This design was run with modified .lib files in place of the original ASAP7 PDK's. Gate delays, capacitances and power were changed (see the excerpt below), so these are not the results of the original ASAP7. The PDK's .lef, .gds and wire RC files are unchanged.

--- config.mk ---
export PLATFORM = asap7
export DESIGN_NAME = tx_arbiter_8
export DESIGN_NICKNAME = d
export VERILOG_FILES = /design/src/rtl/lvds_pkg.sv /design/src/rtl/rr_pick_8.sv /design/src/rtl/tx_arbiter_8.sv
export SDC_FILE = /design/constraint.sdc
export NUM_CORES = 1
export LEC_CHECK = 0
export BUFFER_PORTS_ARGS = -buffer_cell BUFx2_ASAP7_75t_R
export CORE_UTILIZATION = 48
export CORNER = TC
export DETAILED_ROUTE_END_ITERATION = 10
export HOLD_SLACK_MARGIN = 2.0
export PLACE_DENSITY_LB_ADDON = 0.05
export SLEW_MARGIN = 25
export SYNTH_ARGS = -nofsm -noshare
export SYNTH_HDL_FRONTEND = slang
export SYNTH_SLANG_ARGS = --single-unit
export TC_NLDM_LIB_FILES = /design/modified/asap7sc7p5t_AO_RVT_TT_nldm_211120.lib /design/modified/asap7sc7p5t_INVBUF_RVT_TT_nldm_220122.lib /design/modified/asap7sc7p5t_OA_RVT_TT_nldm_211120.lib /design/modified/asap7sc7p5t_SIMPLE_RVT_TT_nldm_211120.lib /design/modified/asap7sc7p5t_SEQ_RVT_TT_nldm_220123.lib
--- constraint.sdc ---
# times in ps, capacitances in fF
create_clock -name i_clk -period 610 [get_ports i_clk]
set_input_delay 61 -clock i_clk [delete_from_list [all_inputs] [get_ports i_clk]]
set_output_delay 61 -clock i_clk [all_outputs]
set_load 0.5 [all_outputs]
--- src/rtl/lvds_pkg.sv ---
`default_nettype none
// ============================================================================
// Module      : lvds_pkg
// Description : Shared definitions for the LVDS transmit arbiter slice.
//               Holds the channel count, the select-index width, the
//               arbiter state encoding and a one-hot decode helper.
// Revision    : 1.0 - initial release
// ============================================================================
package lvds_pkg;

  localparam int NUM_CH = 8;
  localparam int SEL_W  = 3;

  typedef enum logic [0:0] {
    ARB_IDLE  = 1'b0,
    ARB_GRANT = 1'b1
  } arb_state_t;

  // Binary channel index to one-hot grant vector.
  function automatic logic [NUM_CH-1:0] sel_to_onehot(input logic [SEL_W-1:0] sel);
    return NUM_CH'(1) << sel;
  endfunction

endpackage
`default_nettype wire

--- src/rtl/rr_pick_8.sv ---
`default_nettype none
// ============================================================================
// Module      : rr_pick_8
// Description : Combinational round-robin picker for 8 requesters. Searches
//               upward from (ptr+1) mod 8, wrapping 7 -> 0, and returns the
//               first requesting channel.
// Ports       : i_req    [7:0] per-channel request
//               i_ptr    [2:0] last granted channel
//               o_winner [2:0] selected channel index (0 when none)
//               o_any          at least one request present
// Revision    : 1.0 - initial release
// ============================================================================
module rr_pick_8
  import lvds_pkg::*;
(
  input  logic [NUM_CH-1:0] i_req,
  input  logic [SEL_W-1:0]  i_ptr,
  output logic [SEL_W-1:0]  o_winner,
  output logic              o_any
);

  // Walk the offsets from farthest (8, i.e. ptr itself) to nearest (1); the
  // last hit therefore is the closest requester after ptr. The 3-bit add
  // wraps naturally modulo 8.
  always_comb begin
    logic [SEL_W-1:0] w_idx;
    w_idx    = '0;
    o_winner = '0;
    o_any    = 1'b0;
    for (int i = NUM_CH; i >= 1; i--) begin
      w_idx = i_ptr + SEL_W'(i);
      if (i_req[w_idx]) begin
        o_winner = w_idx;
        o_any    = 1'b1;
      end
    end
  end

endmodule
`default_nettype wire

--- src/rtl/tx_arbiter_8.sv ---
`default_nettype none
// ============================================================================
// Module      : tx_arbiter_8
// Description : Round-robin transmit arbiter for 8 channels feeding one
//               serializer. Holds a grant for a whole packet, releases on
//               last beat, on channel abandonment, or after MAX_BEATS
//               accepted beats (with a truncation pulse). One IDLE cycle
//               always separates consecutive grants.
// Ports       : i_clk          clock, rising edge
//               i_arst_n       asynchronous active-low reset
//               i_req    [7:0] per-channel beat pending
//               i_last         last-beat flag of the selected channel
//               i_ready        serializer accepts a beat this cycle
//               o_sel    [2:0] binary index for the downstream data mux
//               o_gnt    [7:0] one-hot grant, zero when idle
//               o_valid        selected channel presents a beat
//               o_trunc        grant force-released by MAX_BEATS
// Revision    : 1.0 - initial release
// ============================================================================
module tx_arbiter_8
  import lvds_pkg::*;
#(
  parameter int MAX_BEATS = 64
) (
  input  logic              i_clk,
  input  logic              i_arst_n,
  input  logic [NUM_CH-1:0] i_req,
  input  logic              i_last,
  input  logic              i_ready,
  output logic [SEL_W-1:0]  o_sel,
  output logic [NUM_CH-1:0] o_gnt,
  output logic              o_valid,
  output logic              o_trunc
);

  localparam logic [7:0] c_last_cnt = 8'(MAX_BEATS - 1);

  arb_state_t       r_state;
  logic [SEL_W-1:0] r_sel;
  logic [NUM_CH-1:0] r_gnt;
  logic [SEL_W-1:0] r_ptr;
  logic [7:0]       r_cnt;

  logic [SEL_W-1:0] w_winner;
  logic             w_any;
  logic             w_sel_req;
  logic             w_valid;
  logic             w_accept;
  logic             w_at_max;
  logic             w_release;

  rr_pick_8 u_pick (
    .i_req    (i_req),
    .i_ptr    (r_ptr),
    .o_winner (w_winner),
    .o_any    (w_any)
  );

  assign w_sel_req = i_req[r_sel];
  assign w_valid   = (r_state == ARB_GRANT) && w_sel_req;
  assign w_accept  = w_valid && i_ready;
  // The beat being accepted now is number MAX_BEATS when r_cnt already
  // holds MAX_BEATS-1 completed beats.
  assign w_at_max  = (r_cnt == c_last_cnt);

  // A dropped request can never coincide with an accept (valid needs the
  // request), so the three release causes never overlap ambiguously.
  assign w_release = (w_accept && (i_last || w_at_max)) || !w_sel_req;

  always_ff @(posedge i_clk or negedge i_arst_n) begin
    if (!i_arst_n) begin
      r_state <= ARB_IDLE;
      r_sel   <= '0;
      r_gnt   <= '0;
      r_ptr   <= '1;   // ptr = 7 so channel 0 is searched first
      r_cnt   <= '0;
    end else begin
      case (r_state)
        ARB_IDLE: begin
          if (w_any) begin
            r_state <= ARB_GRANT;
            r_sel   <= w_winner;
            r_gnt   <= sel_to_onehot(w_winner);
            r_cnt   <= '0;
          end
        end
        ARB_GRANT: begin
          if (w_release) begin
            r_state <= ARB_IDLE;
            r_gnt   <= '0;
            r_ptr   <= r_sel;
          end else if (w_accept && (r_cnt != 8'hFF)) begin
            r_cnt <= r_cnt + 8'd1;
          end
        end
        default: begin
          r_state <= ARB_IDLE;
          r_gnt   <= '0;
        end
      endcase
    end
  end

  assign o_sel   = r_sel;
  assign o_gnt   = r_gnt;
  assign o_valid = w_valid;
  // Truncation only when the limit, not the packet end, caused the release.
  assign o_trunc = w_accept && w_at_max && !i_last;

endmodule
`default_nettype wire

--- asap7_excerpts/config.mk ---
# Some lines of asap7/config.mk
# A value set with ?= is a default, which the design's own settings replace.
export DONT_USE_CELLS          = *x1p*_ASAP7* *xp*_ASAP7*
export DONT_USE_CELLS          += SDF* ICG*
export IO_PLACER_H             ?= M4
export IO_PLACER_V             ?= M5
export MIN_ROUTING_LAYER       ?= M2
export MIN_CLK_ROUTING_LAYER   ?= M4
export MAX_ROUTING_LAYER       ?= M7
--- asap7_excerpts/tech.lef ---
# Some lines of asap7/lef/asap7_tech_1x_201209.lef
LAYER M2
  TYPE ROUTING ;
  DIRECTION HORIZONTAL ;
  WIDTH 0.018 ;
  PITCH 0.045 0.036 ;
END M2
LAYER M3
  TYPE ROUTING ;
  DIRECTION VERTICAL ;
  PITCH 0.036 ;
  WIDTH 0.018 ;
END M3
LAYER M4
  TYPE ROUTING ;
  DIRECTION HORIZONTAL ;
  PITCH 0.048 ;
  WIDTH 0.024 ;
END M4
LAYER M5
  TYPE ROUTING ;
  DIRECTION VERTICAL ;
  PITCH 0.048 ;
  WIDTH 0.024 ;
END M5
LAYER M6
  TYPE ROUTING ;
  DIRECTION HORIZONTAL ;
  PITCH 0.064 ;
  WIDTH 0.032 ;
END M6
LAYER M7
  TYPE ROUTING ;
  DIRECTION VERTICAL ;
  PITCH 0.064 ;
  WIDTH 0.032 ;
  TYPE ROUTING ;
  DIRECTION VERTICAL ;
END M7
# Some lines of asap7/lef/asap7sc7p5t_28_R_1x_220121a.lef
SITE asap7sc7p5t
  CLASS CORE ;
  SIZE 0.054 BY 0.270 ;
END asap7sc7p5t
--- asap7_excerpts/setRC.tcl ---
# Some lines of asap7/setRC.tcl
# Resistance in kohm and capacitance in fF, per um of wire. Final timing uses extracted values instead.
set_layer_rc -layer M2 -resistance 4.62311E-02 -capacitance 1.84542E-01
set_layer_rc -layer M3 -resistance 3.63251E-02 -capacitance 1.53955E-01
set_layer_rc -layer M4 -resistance 2.03083E-02 -capacitance 1.89434E-01
set_layer_rc -layer M5 -resistance 1.93005E-02 -capacitance 1.71593E-01
set_layer_rc -layer M6 -resistance 1.18619E-02 -capacitance 1.76146E-01
set_layer_rc -layer M7 -resistance 1.25311E-02 -capacitance 1.47030E-01
set_wire_rc -signal -resistance 3.23151E-02 -capacitance 1.73323E-01
set_wire_rc -clock -resistance 5.13971E-02 -capacitance 1.44549E-01
--- asap7_excerpts/modified/cells.lib ---
/* modified .lib (not the original values) */
/* An excerpt, not the whole library; the values are the modified ones that the flow read. Cells:
   for some kinds of gate, the type with the most instances after synthesis (run 1). Some cells of
   the worst setup path after layout (run 1) are included. Delay tables are given for some arcs of
   that path, cut to the rows and columns near its slews and loads. Further tables are examples,
   with their first few index points only. Units and nominal conditions, the same in each file, are
   given once. Everything else is left out. */
/* /design/modified/asap7sc7p5t_AO_RVT_TT_nldm_211120.lib (modified) */
library (asap7sc7p5t_AO_RVT_TT_nldm_211120) {
  delay_model : table_lookup;
  capacitive_load_unit (1,ff);
  leakage_power_unit : "1pW";
  time_unit : "1ps";
  voltage_unit : "1V";
  nom_voltage : 0.7;
  lu_table_template (delay_template_7x7_x1) {
    variable_1 : input_net_transition;
    variable_2 : total_output_net_capacitance;
  }
  cell (AO21x1_ASAP7_75t_R) {
    area : 0.08748;
    leakage_power () {
      value : 93.4264;
    }
    pin (Y) {
      direction : output;
      function : "(A1 * A2) + (B)";
      timing () {
        related_pin : "A2";
        timing_sense : positive_unate;
        timing_type : combinational;
        cell_rise (delay_template_7x7_x1) {
          index_1 ("20, 40");
          index_2 ("2.88, 5.76, 11.52");
          values ( \
            "45.5019, 62.6395, 96.587", \
            "51.8374, 69.0913, 103.06" \
          );
        }
      }
    }
    pin (A1) {
      direction : input;
      capacitance : 0.700592;
      rise_capacitance : 0.700592;
      fall_capacitance : 0.689824;
    }
    pin (A2) {
      direction : input;
      capacitance : 0.718225;
      rise_capacitance : 0.718225;
      fall_capacitance : 0.717709;
    }
    pin (B) {
      direction : input;
      capacitance : 0.719129;
      rise_capacitance : 0.711283;
      fall_capacitance : 0.719129;
    }
  }
}
/* /design/modified/asap7sc7p5t_INVBUF_RVT_TT_nldm_220122.lib (modified) */
library (asap7sc7p5t_INVBUF_RVT_TT_nldm_211120) {
  lu_table_template (delay_template_7x7_x1) {
    variable_1 : input_net_transition;
    variable_2 : total_output_net_capacitance;
  }
  cell (BUFx2_ASAP7_75t_R) {
    area : 0.0729;
    leakage_power () {
      value : 58.6632;
    }
    pin (Y) {
      direction : output;
      function : "A";
    }
    pin (A) {
      direction : input;
      capacitance : 0.454137;
      rise_capacitance : 0.454137;
      fall_capacitance : 0.454095;
    }
  }
  cell (BUFx3_ASAP7_75t_R) {
    area : 0.08748;
    pin (Y) {
      direction : output;
      function : "A";
      timing () {
        related_pin : "A";
        timing_sense : positive_unate;
        timing_type : combinational;
        cell_fall (delay_template_7x7_x1) {
          index_1 ("10, 20, 40");
          index_2 ("23.04, 46.08, 92.16");
          values ( \
            "44.5675, 70.1408, 121.108", \
            "48.105, 73.6514, 124.614", \
            "54.755, 80.258, 131.21" \
          );
        }
      }
    }
    pin (A) {
      direction : input;
      capacitance : 0.535152;
      rise_capacitance : 0.535152;
      fall_capacitance : 0.535131;
    }
  }
  cell (INVx1_ASAP7_75t_R) {
    area : 0.04374;
    leakage_power () {
      value : 22.5099;
    }
    pin (Y) {
      direction : output;
      function : "!A";
      timing () {
        related_pin : "A";
        timing_sense : negative_unate;
        timing_type : combinational;
        cell_rise (delay_template_7x7_x1) {
          index_1 ("5, 10");
          index_2 ("0.72, 1.44");
          values ( \
            "8.84115, 12.5968", \
            "11.1352, 14.8684" \
          );
        }
      }
    }
    pin (A) {
      direction : input;
      capacitance : 0.582732;
      rise_capacitance : 0.582732;
      fall_capacitance : 0.582468;
    }
  }
}
/* /design/modified/asap7sc7p5t_OA_RVT_TT_nldm_211120.lib (modified) */
library (asap7sc7p5t_OA_RVT_TT_nldm_211120) {
  lu_table_template (delay_template_7x7_x1) {
    variable_1 : input_net_transition;
    variable_2 : total_output_net_capacitance;
  }
  power_lut_template (power_template_7x7_x1) {
    variable_1 : input_transition_time;
    variable_2 : total_output_net_capacitance;
  }
  cell (OA211x2_ASAP7_75t_R) {
    area : 0.11664;
    leakage_power () {
      value : 79.223;
    }
    pin (Y) {
      direction : output;
      function : "(A1 * B * C) + (A2 * B * C)";
      internal_power () {
        related_pin : "C";
        when : "(!A1 * A2 * B)";
        rise_power (power_template_7x7_x1) {
          index_1 ("5, 10");
          index_2 ("1.44, 2.88");
          values ( \
            "0.200696, 0.207288", \
            "0.198594, 0.205335" \
          );
        }
      }
    }
    pin (A1) {
      direction : input;
      capacitance : 0.414878;
      rise_capacitance : 0.410655;
      fall_capacitance : 0.414878;
    }
    pin (A2) {
      direction : input;
      capacitance : 0.439372;
      rise_capacitance : 0.439153;
      fall_capacitance : 0.439372;
    }
    pin (B) {
      direction : input;
      capacitance : 0.33474;
      rise_capacitance : 0.33474;
      fall_capacitance : 0.329417;
    }
    pin (C) {
      direction : input;
      capacitance : 0.343786;
      rise_capacitance : 0.343786;
      fall_capacitance : 0.336478;
    }
  }
  cell (OA21x2_ASAP7_75t_R) {
    area : 0.10206;
    pin (Y) {
      direction : output;
      function : "(A1 * B) + (A2 * B)";
      timing () {
        related_pin : "A2";
        timing_sense : positive_unate;
        timing_type : combinational;
        cell_rise (delay_template_7x7_x1) {
          index_1 ("10, 20");
          index_2 ("1.44, 2.88");
          values ( \
            "26.1311, 30.5029", \
            "29.847, 34.2588" \
          );
        }
      }
    }
    pin (A1) {
      direction : input;
      capacitance : 0.471481;
      rise_capacitance : 0.465073;
      fall_capacitance : 0.471481;
    }
    pin (A2) {
      direction : input;
      capacitance : 0.497157;
      rise_capacitance : 0.496335;
      fall_capacitance : 0.497157;
    }
    pin (B) {
      direction : input;
      capacitance : 0.486756;
      rise_capacitance : 0.486756;
      fall_capacitance : 0.480344;
    }
  }
}
/* /design/modified/asap7sc7p5t_SIMPLE_RVT_TT_nldm_211120.lib (modified) */
library (asap7sc7p5t_SIMPLE_RVT_TT_nldm_211120) {
  lu_table_template (delay_template_7x7_x1) {
    variable_1 : input_net_transition;
    variable_2 : total_output_net_capacitance;
  }
  power_lut_template (power_template_7x7_x1) {
    variable_1 : input_transition_time;
    variable_2 : total_output_net_capacitance;
  }
  cell (AND2x2_ASAP7_75t_R) {
    area : 0.08748;
    leakage_power () {
      value : 101.854;
    }
    pin (Y) {
      direction : output;
      function : "(A * B)";
    }
    pin (A) {
      direction : input;
      capacitance : 0.391494;
      rise_capacitance : 0.391494;
      fall_capacitance : 0.380783;
    }
    pin (B) {
      direction : input;
      capacitance : 0.426321;
      rise_capacitance : 0.42608;
      fall_capacitance : 0.426321;
    }
  }
  cell (AND4x1_ASAP7_75t_R) {
    area : 0.10206;
    pin (Y) {
      direction : output;
      function : "(A * B * C * D)";
      timing () {
        related_pin : "C";
        timing_sense : positive_unate;
        timing_type : combinational;
        cell_rise (delay_template_7x7_x1) {
          index_1 ("40, 80, 160");
          index_2 ("0.72, 1.44");
          values ( \
            "57.5634, 64.3858", \
            "65.8804, 72.8887", \
            "78.6327, 85.9832" \
          );
        }
      }
    }
    pin (A) {
      direction : input;
      capacitance : 0.481642;
      rise_capacitance : 0.480705;
      fall_capacitance : 0.481642;
    }
    pin (B) {
      direction : input;
      capacitance : 0.447542;
      rise_capacitance : 0.447542;
      fall_capacitance : 0.438347;
    }
    pin (C) {
      direction : input;
      capacitance : 0.444936;
      rise_capacitance : 0.444936;
      fall_capacitance : 0.434233;
    }
    pin (D) {
      direction : input;
      capacitance : 0.459901;
      rise_capacitance : 0.459901;
      fall_capacitance : 0.44939;
    }
  }
  cell (NAND2x1_ASAP7_75t_R) {
    area : 0.08748;
    leakage_power () {
      value : 60.2154;
    }
    pin (Y) {
      direction : output;
      function : "(!A) + (!B)";
      timing () {
        related_pin : "A";
        timing_sense : negative_unate;
        timing_type : combinational;
        cell_rise (delay_template_7x7_x1) {
          index_1 ("40, 80");
          index_2 ("0.72, 1.44");
          values ( \
            "25.5978, 30.3844", \
            "35.0294, 41.817" \
          );
        }
      }
      internal_power () {
        related_pin : "B";
        rise_power (power_template_7x7_x1) {
          index_1 ("5, 10");
          index_2 ("0.72, 1.44");
          values ( \
            "0.232674, 0.24193", \
            "0.22352, 0.230772" \
          );
        }
      }
    }
    pin (A) {
      direction : input;
      capacitance : 1.0793;
      rise_capacitance : 1.0793;
      fall_capacitance : 1.03983;
    }
    pin (B) {
      direction : input;
      capacitance : 1.07946;
      rise_capacitance : 1.07784;
      fall_capacitance : 1.07946;
    }
  }
  cell (NOR2x1_ASAP7_75t_R) {
    area : 0.08748;
    leakage_power () {
      value : 41.0314;
    }
    pin (Y) {
      direction : output;
      function : "(!A * !B)";
      timing () {
        related_pin : "A";
        timing_sense : negative_unate;
        timing_type : combinational;
        cell_rise (delay_template_7x7_x1) {
          index_1 ("5, 10, 20");
          index_2 ("0.72, 1.44, 2.88");
          values ( \
            "12.06, 15.7057, 22.8878", \
            "14.0138, 17.6883, 24.9077", \
            "17.1159, 21.2047, 28.4629" \
          );
        }
      }
    }
    pin (A) {
      direction : input;
      capacitance : 0.871183;
      rise_capacitance : 0.838456;
      fall_capacitance : 0.871183;
    }
    pin (B) {
      direction : input;
      capacitance : 0.884947;
      rise_capacitance : 0.884947;
      fall_capacitance : 0.882798;
    }
  }
  cell (OR3x1_ASAP7_75t_R) {
    area : 0.08748;
    leakage_power () {
      value : 37.5389;
    }
    pin (Y) {
      direction : output;
      function : "(A) + (B) + (C)";
      timing () {
        related_pin : "A";
        timing_sense : positive_unate;
        timing_type : combinational;
        cell_rise (delay_template_7x7_x1) {
          index_1 ("5, 10, 20");
          index_2 ("0.72, 1.44, 2.88");
          values ( \
            "20.7553, 25.5294, 34.6019", \
            "23.3694, 28.1344, 37.2213", \
            "27.8544, 32.631, 41.7278" \
          );
        }
      }
    }
    pin (A) {
      direction : input;
      capacitance : 0.603339;
      rise_capacitance : 0.603339;
      fall_capacitance : 0.6012;
    }
    pin (B) {
      direction : input;
      capacitance : 0.564123;
      rise_capacitance : 0.552578;
      fall_capacitance : 0.564123;
    }
    pin (C) {
      direction : input;
      capacitance : 0.564415;
      rise_capacitance : 0.551792;
      fall_capacitance : 0.564415;
    }
  }
  cell (TIEHIx1_ASAP7_75t_R) {
    area : 0.04374;
    leakage_power () {
      value : 0.517331;
    }
    pin (H) {
      direction : output;
      function : "1";
    }
  }
  cell (XNOR2x2_ASAP7_75t_R) {
    area : 0.16038;
    leakage_power () {
      value : 179.768;
    }
    pin (Y) {
      direction : output;
      function : "(A * B) + (!A * !B)";
      timing () {
        related_pin : "A";
        timing_sense : positive_unate;
        timing_type : combinational;
        when : "B";
        cell_rise (delay_template_7x7_x1) {
          index_1 ("5, 10");
          index_2 ("1.44, 2.88, 5.76");
          values ( \
            "26.1426, 30.5545, 38.1312", \
            "27.521, 31.9323, 39.5105" \
          );
        }
      }
    }
    pin (A) {
      direction : input;
      capacitance : 0.84621;
      rise_capacitance : 0.842502;
      fall_capacitance : 0.84621;
    }
    pin (B) {
      direction : input;
      capacitance : 0.818103;
      rise_capacitance : 0.818103;
      fall_capacitance : 0.72712;
    }
  }
}
/* /design/modified/asap7sc7p5t_SEQ_RVT_TT_nldm_220123.lib (modified) */
library (asap7sc7p5t_SEQ_RVT_TT_nldm_220123) {
  lu_table_template (delay_template_7x7) {
    variable_1 : input_net_transition;
    variable_2 : total_output_net_capacitance;
  }
  power_lut_template (passive_power_template_7x1) {
    variable_1 : input_transition_time;
  }
  cell (DFFASRHQNx1_ASAP7_75t_R) {
    area : 0.37908;
    leakage_power () {
      value : 158.705;
    }
    pin (QN) {
      direction : output;
      function : "IQN";
      timing () {
        related_pin : "CLK";
        timing_sense : non_unate;
        timing_type : rising_edge;
        cell_fall (delay_template_7x7) {
          index_1 ("40, 80");
          index_2 ("0.72, 1.44");
          values ( \
            "64.9345, 70.9484", \
            "73.3794, 79.4131" \
          );
        }
      }
    }
    pin (CLK) {
      direction : input;
      capacitance : 0.527705;
      rise_capacitance : 0.527705;
      fall_capacitance : 0.525649;
      internal_power () {
        when : "(!D * !RESETN * !SETN * !QN)";
        rise_power (passive_power_template_7x1) {
          index_1 ("5, 10, 20");
          values ( \
            "0.256333, 0.253544, 0.248859" \
          );
        }
      }
    }
    pin (D) {
      direction : input;
      capacitance : 0.640314;
      rise_capacitance : 0.640314;
      fall_capacitance : 0.636981;
    }
    pin (RESETN) {
      direction : input;
      capacitance : 0.843361;
      rise_capacitance : 0.843361;
      fall_capacitance : 0.840549;
    }
    pin (SETN) {
      direction : input;
      capacitance : 1.23057;
      rise_capacitance : 1.22805;
      fall_capacitance : 1.23057;
    }
    ff (IQN,IQNN) {
      clear : "!SETN";
      clocked_on : "CLK";
      next_state : "!D";
      preset : "!RESETN";
    }
  }
}
# results with the modified .lib
== Word level (Yosys, flattened, before mapping) ==
Index checks and enable logic that the tools add are counted.
Operators by class
  shift operators: 1
  $add $sub $neg: 8
  $lt $le $gt $ge: 9
  reductions and logical operators: 14
  multiplexer cells: 44
  eq/ne operators: 6
  bitwise logic cells: 1
Operators with widths (count)
  8-bit 2-to-1 mux: 5
  3-bit by 4-bit < comparator with 1-bit output, second input constant: 9
  8-bit case mux with 2 select lines: 2
  1-bit binary-select mux with 3-bit select: 9
  3-bit 2-to-1 mux: 8
  1-bit 2-to-1 mux: 19
  3-bit adder, second input constant: 4
  8-bit by 1-bit adder with 8-bit output, second input constant: 1
  8-bit by 6-bit equality test with 1-bit output, second input constant: 1
  8-bit != test, second input constant: 1
  1-bit by 3-bit left shift with 8-bit output, first input constant: 1
  3-bit by 2-bit adder with 3-bit output, second input constant: 2
  1-bit logical AND: 6
  2-bit by 1-bit != test with 1-bit output, second input constant: 3
  2-bit AND reduction: 3
  3-bit by 1-bit adder with 3-bit output, second input constant: 1
  3-bit AND reduction: 1
  1-bit zero test: 2
  1-bit logical OR: 2
  2-bit != test, second input constant: 1
  1-bit case mux with 2 select lines: 1
  1-bit inverter: 1
Storage, ports and cells
  logic and storage cells: 88
  flip-flop bits (word level): 23
  input bits: 12

== Longest topological paths before layout ==
Gate-level depths: netlist (run 1).
  word-level depth: 13
  mapped depth: 11

== Cells and area by module ==
From an unflattened synthesis (run 1), not the netlist that was laid out.
Unflattened totals
  cells, all modules: 295
  area total of the unflattened synthesis: 34.700 um^2
Modules (own cells, without submodules)
  tx_arbiter_8: area an instance 20.470 um^2, cells an instance 159, times used 1
  rr_pick_8: area an instance 14.230 um^2, cells an instance 136, times used 1

== Worst setup path before layout (run 1) ==
Ideal clock, no wire load.
  kind: flip-flop to flip-flop
  from: register r_cnt[0]
  to: register r_cnt[4]
  period minus slack after synthesis: 475.5 ps
  path slack: 134.5 ps
  library setup time: 21.3 ps
  stages on the path, launching flop included: 10
  arrival time: 454.2 ps
  required time: 588.7 ps
  cells stage by stage: DFFASRHQNx1 OR3x2 OR4x2 OR3x1 INVx1 OR5x1 BUFx6f AND2x4 AO21x1 OA21x2
Between the ends
  word-level cells in the longest chain between the ends: 6
  elaborated cells on any way between the ends: 13
  those cells by class: 1 x add/sub; 4 x eq/ne; 3 x mux; 5 x reduce/logical
Ends and longest elaborated chain
  start: declaration: RTL line tx_arbiter_8.sv:42  | logic [7:0] r_cnt;
  start signal: assignment: RTL line tx_arbiter_8.sv:93  | r_cnt <= r_cnt + 8'd1;
  branches (longest 6 deep; another with 8-bit by 1-bit adder with 8-bit output)
Several ways; the timed one is not identified. The select of a mux whose other input is x is not followed.
A chain may end at the register's enable or synchronous reset.

== Worst setup path after layout (run 1) ==
  from: register r_ptr[1]
  to: register r_cnt[6]
Between the ends
  word-level cells in the longest chain between the ends: 12
  elaborated cells on any way between the ends: 33
  those cells by class: 7 x add/sub; 1 x eq/ne; 24 x mux; 1 x reduce/logical
Ends and longest elaborated chain
  start: declaration: RTL line tx_arbiter_8.sv:41  | logic [SEL_W-1:0] r_ptr;
  start signal: assignment: RTL line tx_arbiter_8.sv:91  | r_ptr <= r_sel;
  3-bit adder / 1-bit binary-select mux with 3-bit select (equally long branches): RTL line rr_pick_8.sv:31, rr_pick_8.sv:32
  1-bit binary-select mux with 3-bit select / 1-bit 2-to-1 mux (equally long branches): RTL line rr_pick_8.sv:32  | if (i_req[w_idx]) begin
  1-bit 2-to-1 mux (implied by the code): RTL line rr_pick_8.sv:32
  1-bit 2-to-1 mux (6 in series): RTL line rr_pick_8.sv:32
  1-bit 2-to-1 mux (*): RTL line rr_pick_8.sv:32
  2-bit by 1-bit != test with 1-bit output (no source line) (*)
  3-bit AND reduction (no source line) (*)
Every way passes the cells marked *; elsewhere a longest branch is shown, timed or not. The select of a mux whose other input is x is not followed.

== The excerpt's cells in the synthesized netlist (run 1) ==
Instances and area
  INVx1: count 28, area of all instances 1.225 um^2
  OA211x2: count 26, area of all instances 3.033 um^2
  DFFASRHQNx1: count 23, area of all instances 8.719 um^2
  NAND2x1: count 22, area of all instances 1.925 um^2
  OA21x2: count 17, area of all instances 1.735 um^2
  OR3x1: count 16, area of all instances 1.400 um^2
  AO21x1: count 12, area of all instances 1.050 um^2
  AND2x2: count 8, area of all instances 0.700 um^2
  NOR2x1: count 7, area of all instances 0.612 um^2
  BUFx2: count 5, area of all instances 0.364 um^2
  XNOR2x2: count 4, area of all instances 0.642 um^2
  AND4x1: count 4, area of all instances 0.408 um^2
  BUFx3: count 2, area of all instances 0.175 um^2
  TIEHIx1: count 1, area of all instances 0.044 um^2
  types not in the excerpt (26): count 70, area of all instances 8.908 um^2
  total: count 245, area of all instances 30.939 um^2

== Cell delays on the worst setup path of the routed design (run 1) ==
Extracted parasitics: loads include the wires, and delays are computed at the effective capacitance, not at the whole load.
Launch
  kind: flip-flop to flip-flop
  launch clock arrival: 50.5 ps
Arcs
  DFFASRHQNx1: arc CLK->QN, edges rise->fall, wire delay to the input 0.0 ps, input slew 44.3 ps, fanout 1, load capacitance 0.59 fF, cell delay 64.7 ps, arrival at the output 115.2 ps
  BUFx3: arc A->Y, edges fall->fall, wire delay to the input 0.0 ps, input slew 20.2 ps, fanout 38, load capacitance 28.13 fF, cell delay 49.4 ps, arrival at the output 164.6 ps
  NAND2x1: arc A->Y, edges fall->rise, wire delay to the input 7.4 ps, input slew 79.4 ps, fanout 3, load capacitance 1.38 fF, cell delay 41.1 ps, arrival at the output 213.1 ps
  OA21x2: arc B->Y, edges rise->rise, wire delay to the input 0.1 ps, input slew 41.7 ps, fanout 2, load capacitance 2.14 fF, cell delay 37.2 ps, arrival at the output 250.4 ps
  AO21x1: arc A2->Y, edges rise->rise, wire delay to the input 0.2 ps, input slew 20.6 ps, fanout 5, load capacitance 4.05 fF, cell delay 52.3 ps, arrival at the output 303.0 ps
  AND4x1: arc C->Y, edges rise->rise, wire delay to the input 0.4 ps, input slew 61.6 ps, fanout 1, load capacitance 0.84 fF, cell delay 63.2 ps, arrival at the output 366.5 ps
  AO21x1: arc A1->Y, edges rise->rise, wire delay to the input 0.1 ps, input slew 26.6 ps, fanout 7, load capacitance 6.00 fF, cell delay 63.7 ps, arrival at the output 430.3 ps
  BUFx3: arc A->Y, edges rise->rise, wire delay to the input 0.6 ps, input slew 87.0 ps, fanout 7, load capacitance 5.85 fF, cell delay 41.2 ps, arrival at the output 472.1 ps
  AND2x4: arc A->Y, edges rise->rise, wire delay to the input 0.4 ps, input slew 23.9 ps, fanout 4, load capacitance 3.87 fF, cell delay 39.8 ps, arrival at the output 512.3 ps
  AO21x1: arc B->Y, edges rise->rise, wire delay to the input 0.4 ps, input slew 25.7 ps, fanout 1, load capacitance 0.72 fF, cell delay 29.3 ps, arrival at the output 542.0 ps
  OA21x2: arc A2->Y, edges rise->rise, wire delay to the input 0.1 ps, input slew 17.0 ps, fanout 1, load capacitance 0.73 fF, cell delay 26.5 ps, arrival at the output 568.6 ps
At the end point
  arrival time: 568.6 ps
  required time: 646.7 ps
  path slack: 78.1 ps

# results with the modified .lib
==> flow_summary.ini, run 1 <==
[sta]
worst_clock_skew_ps = 5.700
post-route-min-period_ps = 531.9
final_setup_violating_endpoints = 0
rsz0062_at_grt = no
finalCritPeriodShare_pct = 87.20
max_slew_margin_pct = 62.28
max_clock_freq_mhz = 1880
final_max_slew_viol_count = 0
actual_slew_at_the_worst_max_slew_pin_ps = 120.7
fin_setup_tns_ps = 0
finalHoldViolCount = 0

[floorplanning]
core.rowCount = 29
ioPinCount = 25
fp.dieW_um = 10.03
floorplan.initialDensity_pct = 49.44
dieHeight_um = 10.03
standard_cell_core_area_sq_um = 62.58
dieArea_sq_um = 100.6

[critical_path]
reg2reg_slack_ps = 78
worstRegToRegCells = 10
timing.critical_path.from_type = flop
critical_path_class = reg -> reg
path_max_fanout = 38
worstPathRequired_ps = 647
cp_data_arrival_time_ps = 569
start_point_of_the_critical_path = r_ptr[1]
endpoint_kind = flop
worstReg2RegEnd = r_cnt[6]
regToRegStartpoint = r_ptr[1]

[global_routing]
number_of_global_route_vias_before_repair = 2161
grt.overflow.total = 0
pin_count_of_the_biggest_net_entering_global_routing = 39
global_route.usage.total_pct = 7.537
grt_first_pass_wirelength_um = 997

[clock_network]
cts_max_path_buffers = 2
cts_repair_resize_count = 0
setup_buffers_after_cts = 0
ctsRootBufferMaster = BUFx2_ASAP7_75t_R
hold_buffers = 0
clock_input_transition_at_the_sequential_cells_of_the_worst_setup_and_hold_paths_ps = 44
cts_htree_levels = 1
cts_inserted_buffers = 3
cts_tree = built
clock_latency_at_the_later_pin_of_the_worst_skew_pair_ps = 52
cts.sink_count = 23

[yosys]
yosys.cell_types.count = 40
synthesis.area_sq_um = 30.94
flops_latches_synth = 23
ys_top_cells_by_area = DFFASRHQNx1_ASAP7_75t_R, OA211x2_ASAP7_75t_R, NAND2x1_ASAP7_75t_R
synth_top_area_cell = DFFASRHQNx1_ASAP7_75t_R
post_synthesis_async_set_or_reset_flop_share_pct = 100.0
synth_top_flop_cell = DFFASRHQNx1_ASAP7_75t_R
post_synth.cell_area_avg_sq_um = 0.1263
synth_warnings = 1
synthesis.instances = 245
seq_area_frac_synth_pct = 28.18
synth.top_cell.area_share_pct = 28.18
post-synth-top-count-cell = INVx1_ASAP7_75t_R
synth_commonest_cells = INVx1_ASAP7_75t_R, OA211x2_ASAP7_75t_R, DFFASRHQNx1_ASAP7_75t_R, NAND2x1_ASAP7_75t_R, OA21x2_ASAP7_75t_R

[run]
maxCapViolations = 0

[placement]
gp_routability_congestion = 0.5414
place.port_buffers = 24
dpl.hpwl_um = 488.3

[routing]
first_pass_iters = 2
detailroute.via_count = 2416
drt-initial-drc-count = 26
route.antenna.remaining_nets = 0
wire_per_inst_um = 1.717
via_per_instance_ratio = 6.983
drc = 0
detail_route.wirelength_um = 594

[finish]
total_inserted_antenna_cells = 0
synthToLayoutAreaGrowth_pct = 12.58
post_route_cells_drive_above_1_share_pct = 40.28
final_net_count = 301

[min_path]
hold_class = in -> async

[outcome]
outcome = complete, no violations
[worst max-delay path, cell delays in order, from the launching register on]
cell	delay [ps]
DFFASRHQNx1_ASAP7_75t_R	65
BUFx3_ASAP7_75t_R	49
NAND2x1_ASAP7_75t_R	41
OA21x2_ASAP7_75t_R	37
AO21x1_ASAP7_75t_R	52
AND4x1_ASAP7_75t_R	63
AO21x1_ASAP7_75t_R	64
BUFx3_ASAP7_75t_R	41
AND2x4_ASAP7_75t_R	40
AO21x1_ASAP7_75t_R	29
OA21x2_ASAP7_75t_R	27
[state kept, by name (all words and copies together) (netlist names)]
name,cells
o_gnt,8
o_sel,3
r_cnt,8
r_ptr,3
r_state,1
[cells in the final DEF (no fill, tap or decap), drive strengths merged]
| cell | count |
|---|---|
| OR3 | 18 |
| OAI21 | 12 |
| AOI211 | 1 |
| BUF | 32 |
| NAND3 | 1 |
| AO21 | 12 |
| AND4 | 4 |
| INV | 32 |
| TIEHI | 23 |
| OA221 | 1 |
| XOR2 | 3 |
| DFFASRHQN | 23 |
| XNOR2 | 5 |
| NOR3 | 2 |
| OA21 | 17 |
| AOI21 | 4 |
| OA211 | 26 |
| OR5 | 1 |
| AO32 | 8 |
| AO221 | 4 |
| AND3 | 3 |
| OAI22 | 2 |
| NAND2 | 23 |
| AOI221 | 2 |
| AND2 | 10 |
| OR4 | 1 |
| NOR2 | 8 |
| OR2 | 10 |
[worst max path at each step]
stage	endpoint
after global placement	o_gnt[4]
after global routing	o_gnt[5]
final	r_cnt[6]
after CTS	r_cnt[6]
after detailed placement	r_cnt[4]
after floorplan	r_cnt[4]
[cell type report]
class                           instances  area [sq um]
Fill cell                             388         27.75
Inverter                               31         1.400
Clock buffer                            3        0.2187
Multi-Input combinational cell        178         19.54
Clock inverter                          1       0.07290
Tap cell                               58         1.691
Timing Repair Buffer                   29         2.187
Sequential cell                        23         8.719
Tie cell                               23         1.006
[per-layer routing]
metal / wire (um) / global-route usage [%] / part of all wire (%) / vias up
M2: 251 / 17.76 / 42 / 1367
M5: 10 / 1.106 / 1.7 / 0
M4: 42 / 2.122 / 7.1 / 12
M3: 289 / 15.46 / 49 / 101
M6: 0 / 0 / 0 / 0
M7: 0 / 0 / 0 / -
M1: - / - / - / 936
[stage by stage]
step                      setup slack [ps]  cells  util [%]  hold WS, ps  instance area [sq um]
after floorplan                      134.5    267         -        33.53                  31.90
after global placement               88.83    342     55.20        75.13                  34.54
after detailed placement             85.32    342     55.20        74.38                  34.54
after CTS                            78.11    346     55.66        19.44                  34.83
after global routing                 56.36    346     55.66        16.97                  34.83
final                                78.08    346     55.66        17.22                  34.83
[logic make-up after synthesis]
family | count (synthesis) | synth area share (%)
AO/OA/AOI/OAI | 89 | 33.36
XOR/XNOR | 8 | 4.194
buffers and inverters | 43 | 8.530
flip-flops | 23 | 28.18
other | 1 | 0.1414
AND/OR/NAND/NOR | 81 | 25.59
Power of run 1 is not shown: default switching activity piles up to over one toggle a cycle in this logic, so the estimate is an artifact.
==> run 2: changes to the inputs <==
Clock period 610 ps to 595 ps, I/O delays scaled along.
# results with the modified .lib
==> flow_summary.ini, run 2 (synthesized netlist as in run 1, its figures left out) <==
[floorplanning]
standard_cell_core_area_sq_um = 62.58
fp.dieW_um = 10.03
core.rowCount = 29
floorplan.initialDensity_pct = 49.44
ioPinCount = 25
dieHeight_um = 10.03
dieArea_sq_um = 100.6

[min_path]
hold_class = in -> async

[routing]
via_per_instance_ratio = 7.188
detailroute.via_count = 2523
detail_route.wirelength_um = 622
first_pass_iters = 3
drt-initial-drc-count = 50
wire_per_inst_um = 1.772
route.antenna.remaining_nets = 0
drc = 0

[critical_path]
timing.critical_path.from_type = flop
worstRegToRegCells = 10
path_max_fanout = 13
endpoint_kind = flop
worstPathRequired_ps = 634
reg2reg_slack_ps = 63
critical_path_class = reg -> reg
cp_data_arrival_time_ps = 571

[sta]
finalCritPeriodShare_pct = 89.39
actual_slew_at_the_worst_max_slew_pin_ps = 121.0
worst_clock_skew_ps = 6.132
max_clock_freq_mhz = 1880
fin_hold_ws_ps = 15.16
final_max_slew_viol_count = 0
fin_setup_tns_ps = 0
finalHoldViolCount = 0
final_setup_violating_endpoints = 0
max_slew_margin_pct = 62.18
rsz0062_at_grt = no
post-route-min-period_ps = 531.9

[finish]
final_net_count = 306
post_route_cells_drive_above_1_share_pct = 41.30
synthToLayoutAreaGrowth_pct = 14.00
final_area_sq_um = 35.27
post_layout_nonfiller_instances = 351
n_fill_cell = 382
total_inserted_antenna_cells = 0
final_cell_mix = INVx1_ASAP7_75t_R, BUFx2_ASAP7_75t_R, OA211x2_ASAP7_75t_R
layout.cells.most_common = INVx1_ASAP7_75t_R

[clock_network]
ctsRootBufferMaster = BUFx2_ASAP7_75t_R
hold_buffers = 0
cts_htree_levels = 1
clock_input_transition_at_the_sequential_cells_of_the_worst_setup_and_hold_paths_ps = 47
cts_max_path_buffers = 2
setup_buffers_after_cts = 0
cts_tree = built
cts.sink_count = 23
clock_latency_at_the_later_pin_of_the_worst_skew_pair_ps = 52
cts_inserted_buffers = 3
cts_repair_resize_count = 0

[global_routing]
global_route.usage.total_pct = 7.732
number_of_global_route_vias_before_repair = 2156
grt.overflow.total = 0
pin_count_of_the_biggest_net_entering_global_routing = 24
grt_first_pass_wirelength_um = 1003

[placement]
dpl.hpwl_um = 495.6
place.port_buffers = 24
gp_routability_congestion = 0.5496
post-place-cells = 347
placedInstanceArea_sq_um = 34.98

[outcome]
outcome = complete, no violations

[run]
maxCapViolations = 0
run 2: cell types whose count changed in the layout (fill, tap and decap cells not counted), sizes merged:
cell / before / now
BUF: 32 / 37
run 2: layout make-up:
class,instances,area (sq um),area share [%]
tap,58,1.691,4.795
clock inverter,1,0.07290,0.2067
tie,23,1.006,2.852
timing repair buffer,34,2.624,7.441
inverter,31,1.400,3.969
multi-input combinational,178,19.54,55.39
sequential,23,8.719,24.72
clock buffer,3,0.2187,0.6201
run 2: worst paths after layout:
check / from / endpoint
max: r_ptr[1] / r_cnt[6]
min reg2reg: r_state / r_cnt[3]
max in group asynchronous: i_arst_n / r_ptr[1]
min: i_arst_n / r_cnt[0]
min in group i_clk: r_state / r_cnt[3]
max reg2reg: r_ptr[1] / r_cnt[6]
run 2: stage by stage:
stage / setup WS, ps / utilization [%]
final: 63.14 / 56.36
after global routing: 45.94 / 56.36
after CTS: 64.93 / 56.36
after detailed placement: 68.39 / 55.89
after global placement: 68.10 / 55.89
after floorplan: 119.5 / -
run 2: critical path, stage by stage, from the launching register on:
cell and delay (ps):
DFFASRHQNx1_ASAP7_75t_R 112, BUFx3_ASAP7_75t_R 48, NAND2x1_ASAP7_75t_R 21, OA211x2_ASAP7_75t_R 39, AO21x1_ASAP7_75t_R 48, AND4x1_ASAP7_75t_R 66, AO21x1_ASAP7_75t_R 39, BUFx3_ASAP7_75t_R 37
AND2x4_ASAP7_75t_R 46, AO21x1_ASAP7_75t_R 31, OA21x2_ASAP7_75t_R 28
run 2: routing by layer:
| metal | up-vias | routed length, um | GRT usage, % |
|---|---|---|---|
| M7 | - | 0 | 0 |
| M6 | 0 | 0 | 0 |
| M5 | 0 | 9 | 1.191 |
| M4 | 10 | 57 | 2.327 |
| M3 | 141 | 295 | 15.15 |
| M2 | 1425 | 260 | 18.88 |
| M1 | 947 | - | - |
Power of run 2 is left out for the same reason.
==> run 3: changes to the inputs <==
==> constraint.sdc (replaced) <==
# times in ps, capacitances in fF
create_clock -name i_clk -period 595 [get_ports i_clk]
set_input_delay 29.75 -clock i_clk [delete_from_list [all_inputs] [get_ports i_clk]]
set_output_delay 29.75 -clock i_clk [all_outputs]
set_load 0.5 [all_outputs]
# results with the modified .lib
==> flow_summary.ini, run 3 (synthesized netlist as in run 1, its figures left out) <==
[clock_network]
ctsRootBufferMaster = BUFx2_ASAP7_75t_R
clock_input_transition_at_the_sequential_cells_of_the_worst_setup_and_hold_paths_ps = 47
cts_tree = built
cts_htree_levels = 1
cts.sink_count = 23
clock_latency_at_the_later_pin_of_the_worst_skew_pair_ps = 52
cts_max_path_buffers = 2
setup_buffers_after_cts = 0
cts_inserted_buffers = 3

[critical_path]
reg2reg_slack_ps = 63
cp_data_arrival_time_ps = 571
regToRegStartpoint = r_ptr[1]
crit_path_frequent_cell = AO21x1_ASAP7_75t_R
critical-path-top-delay-family = compound AO/OA/AOI/OAI gates
timing.critical_path.cells = BUFx3 -> NAND2x1 -> OA211x2 -> AO21x1 -> AND4x1 -> AO21x1 -> BUFx3 -> AND2x4 -> AO21x1 -> OA21x2
endpoint_kind = flop
start_point_of_the_critical_path = r_ptr[1]
path_buf_inv = 2
worstPathRequired_ps = 634
cp_slowest_cell = DFFASRHQNx1_ASAP7_75t_R
worstSetupEndpoint = r_cnt[6]
worstReg2RegEnd = r_cnt[6]
critical_path_class = reg -> reg
cp_num_cells = 10
path_max_fanout = 13
worstRegToRegCells = 10
max_stage_delay_ps = 112
timing.critical_path.from_type = flop

[floorplanning]
dieHeight_um = 10.03
ioPinCount = 25
core.rowCount = 29
dieArea_sq_um = 100.6
fp.dieW_um = 10.03
standard_cell_core_area_sq_um = 62.58
floorplan.initialDensity_pct = 49.44

[routing]
first_pass_iters = 3
route.antenna.remaining_nets = 0
drc = 0
via_per_instance_ratio = 6.989
detail_route.wirelength_um = 620
wire_per_inst_um = 1.761
drt-initial-drc-count = 25
detailroute.via_count = 2460

[global_routing]
use_m2_pct = 18.92
grt-busiest-layer = M2
grt.overflow.total = 0
grt_util_m3_pct = 15.15
grt_first_pass_wirelength_um = 1003
pin_count_of_the_biggest_net_entering_global_routing = 24
number_of_global_route_vias_before_repair = 2163
global_route.usage.total_pct = 7.732
use_m4_pct = 2.286

[placement]
dpl.hpwl_um = 495.6
place.port_buffers = 24
gp_routability_congestion = 0.5496
post-place-cells = 347

[sta]
actual_slew_at_the_worst_max_slew_pin_ps = 123.1
finalCritPeriodShare_pct = 89.44
rsz0062_at_grt = no
post-route-min-period_ps = 532.1
final_max_slew_viol_count = 0
worst_clock_skew_ps = 6.185
final_setup_violating_endpoints = 0
max_slew_margin_pct = 61.52
finalHoldViolCount = 0
max_clock_freq_mhz = 1879
fin_setup_tns_ps = 0

[finish]
n_fill_cell = 382
final_net_count = 307
final_util_pct = 56.48
post_route_cells_drive_above_1_share_pct = 41.50
synthToLayoutAreaGrowth_pct = 14.23
post_layout_nonfiller_instances = 352
final_cell_mix = INVx1_ASAP7_75t_R, BUFx2_ASAP7_75t_R, OA211x2_ASAP7_75t_R
total_inserted_antenna_cells = 0

[min_path]
hold_class = in -> async

[outcome]
outcome = complete, no violations

[run]
maxCapViolations = 0
==> run 3: what timing repair did <==
| item | in CTS | in global routing |
|---|---|---|
| hold endpoints to repair | 20 | 0 |
| resized for setup | 0 | 0 |
| endpoints found under the setup margin | 0 | 0 |
| hold buffers | 1 | 0 |
==> run 3: cell type report <==
type | count | area [sq um] | share of cell area, %
multi-input cells | 178 | 19.54 | 55.28
flip-flops and latches | 23 | 8.719 | 24.67
repair buffers | 35 | 2.697 | 7.632
well taps | 58 | 1.691 | 4.785
inverters | 31 | 1.400 | 3.960
tie cells | 23 | 1.006 | 2.847
clock buffers | 3 | 0.2187 | 0.6188
clock inverters | 1 | 0.07290 | 0.2063
==> run 3: per-stage QoR <==
stage / instance area (sq um) / hold slack, ps / setup slack [ps]
6_report: 35.34 / 1.270 / 62.85
5_1_grt: 35.34 / 3.246 / 45.94
4_1_cts: 35.34 / 2.628 / 64.93
3_3_place_gp: 34.98 / 51.73 / 68.10
3_5_place_dp: 34.98 / 52.69 / 68.39
2_1_floorplan: 31.90 / 2.283 / 119.5
==> run 3: worst reg2reg max path, stage delays in order, from the launching register on <==
cell,delay [ps]
DFFASRHQNx1_ASAP7_75t_R,112
BUFx3_ASAP7_75t_R,49
NAND2x1_ASAP7_75t_R,22
OA211x2_ASAP7_75t_R,39
AO21x1_ASAP7_75t_R,48
AND4x1_ASAP7_75t_R,66
AO21x1_ASAP7_75t_R,39
BUFx3_ASAP7_75t_R,37
AND2x4_ASAP7_75t_R,47
AO21x1_ASAP7_75t_R,32
OA21x2_ASAP7_75t_R,28
==> run 3: layer usage <==
metal / wire length [um] / share of wire (%) / up-vias
M6: 0 / 0 / 0
M1: - / - / 949
M4: 53 / 8.5 / 8
M3: 296 / 48 / 117
M5: 8 / 1.3 / 0
M2: 260 / 42 / 1386
M7: 0 / 0 / -
==> run 3: worst min-delay path by stage <==
stage / slack, ps / to / from / cells after the start
2_1_floorplan: 2 / r_ptr[0] / i_arst_n / 0
3_3_place_gp: 52 / o_gnt[1] / i_arst_n / 1
3_5_place_dp: 53 / o_gnt[1] / i_arst_n / 1
4_1_cts: 3 / o_gnt[1] / i_arst_n / 2
5_1_grt: 3 / o_gnt[1] / i_arst_n / 2
6_report: 1 / o_gnt[1] / i_arst_n / 2
Power of run 3 is left out for the same reason.
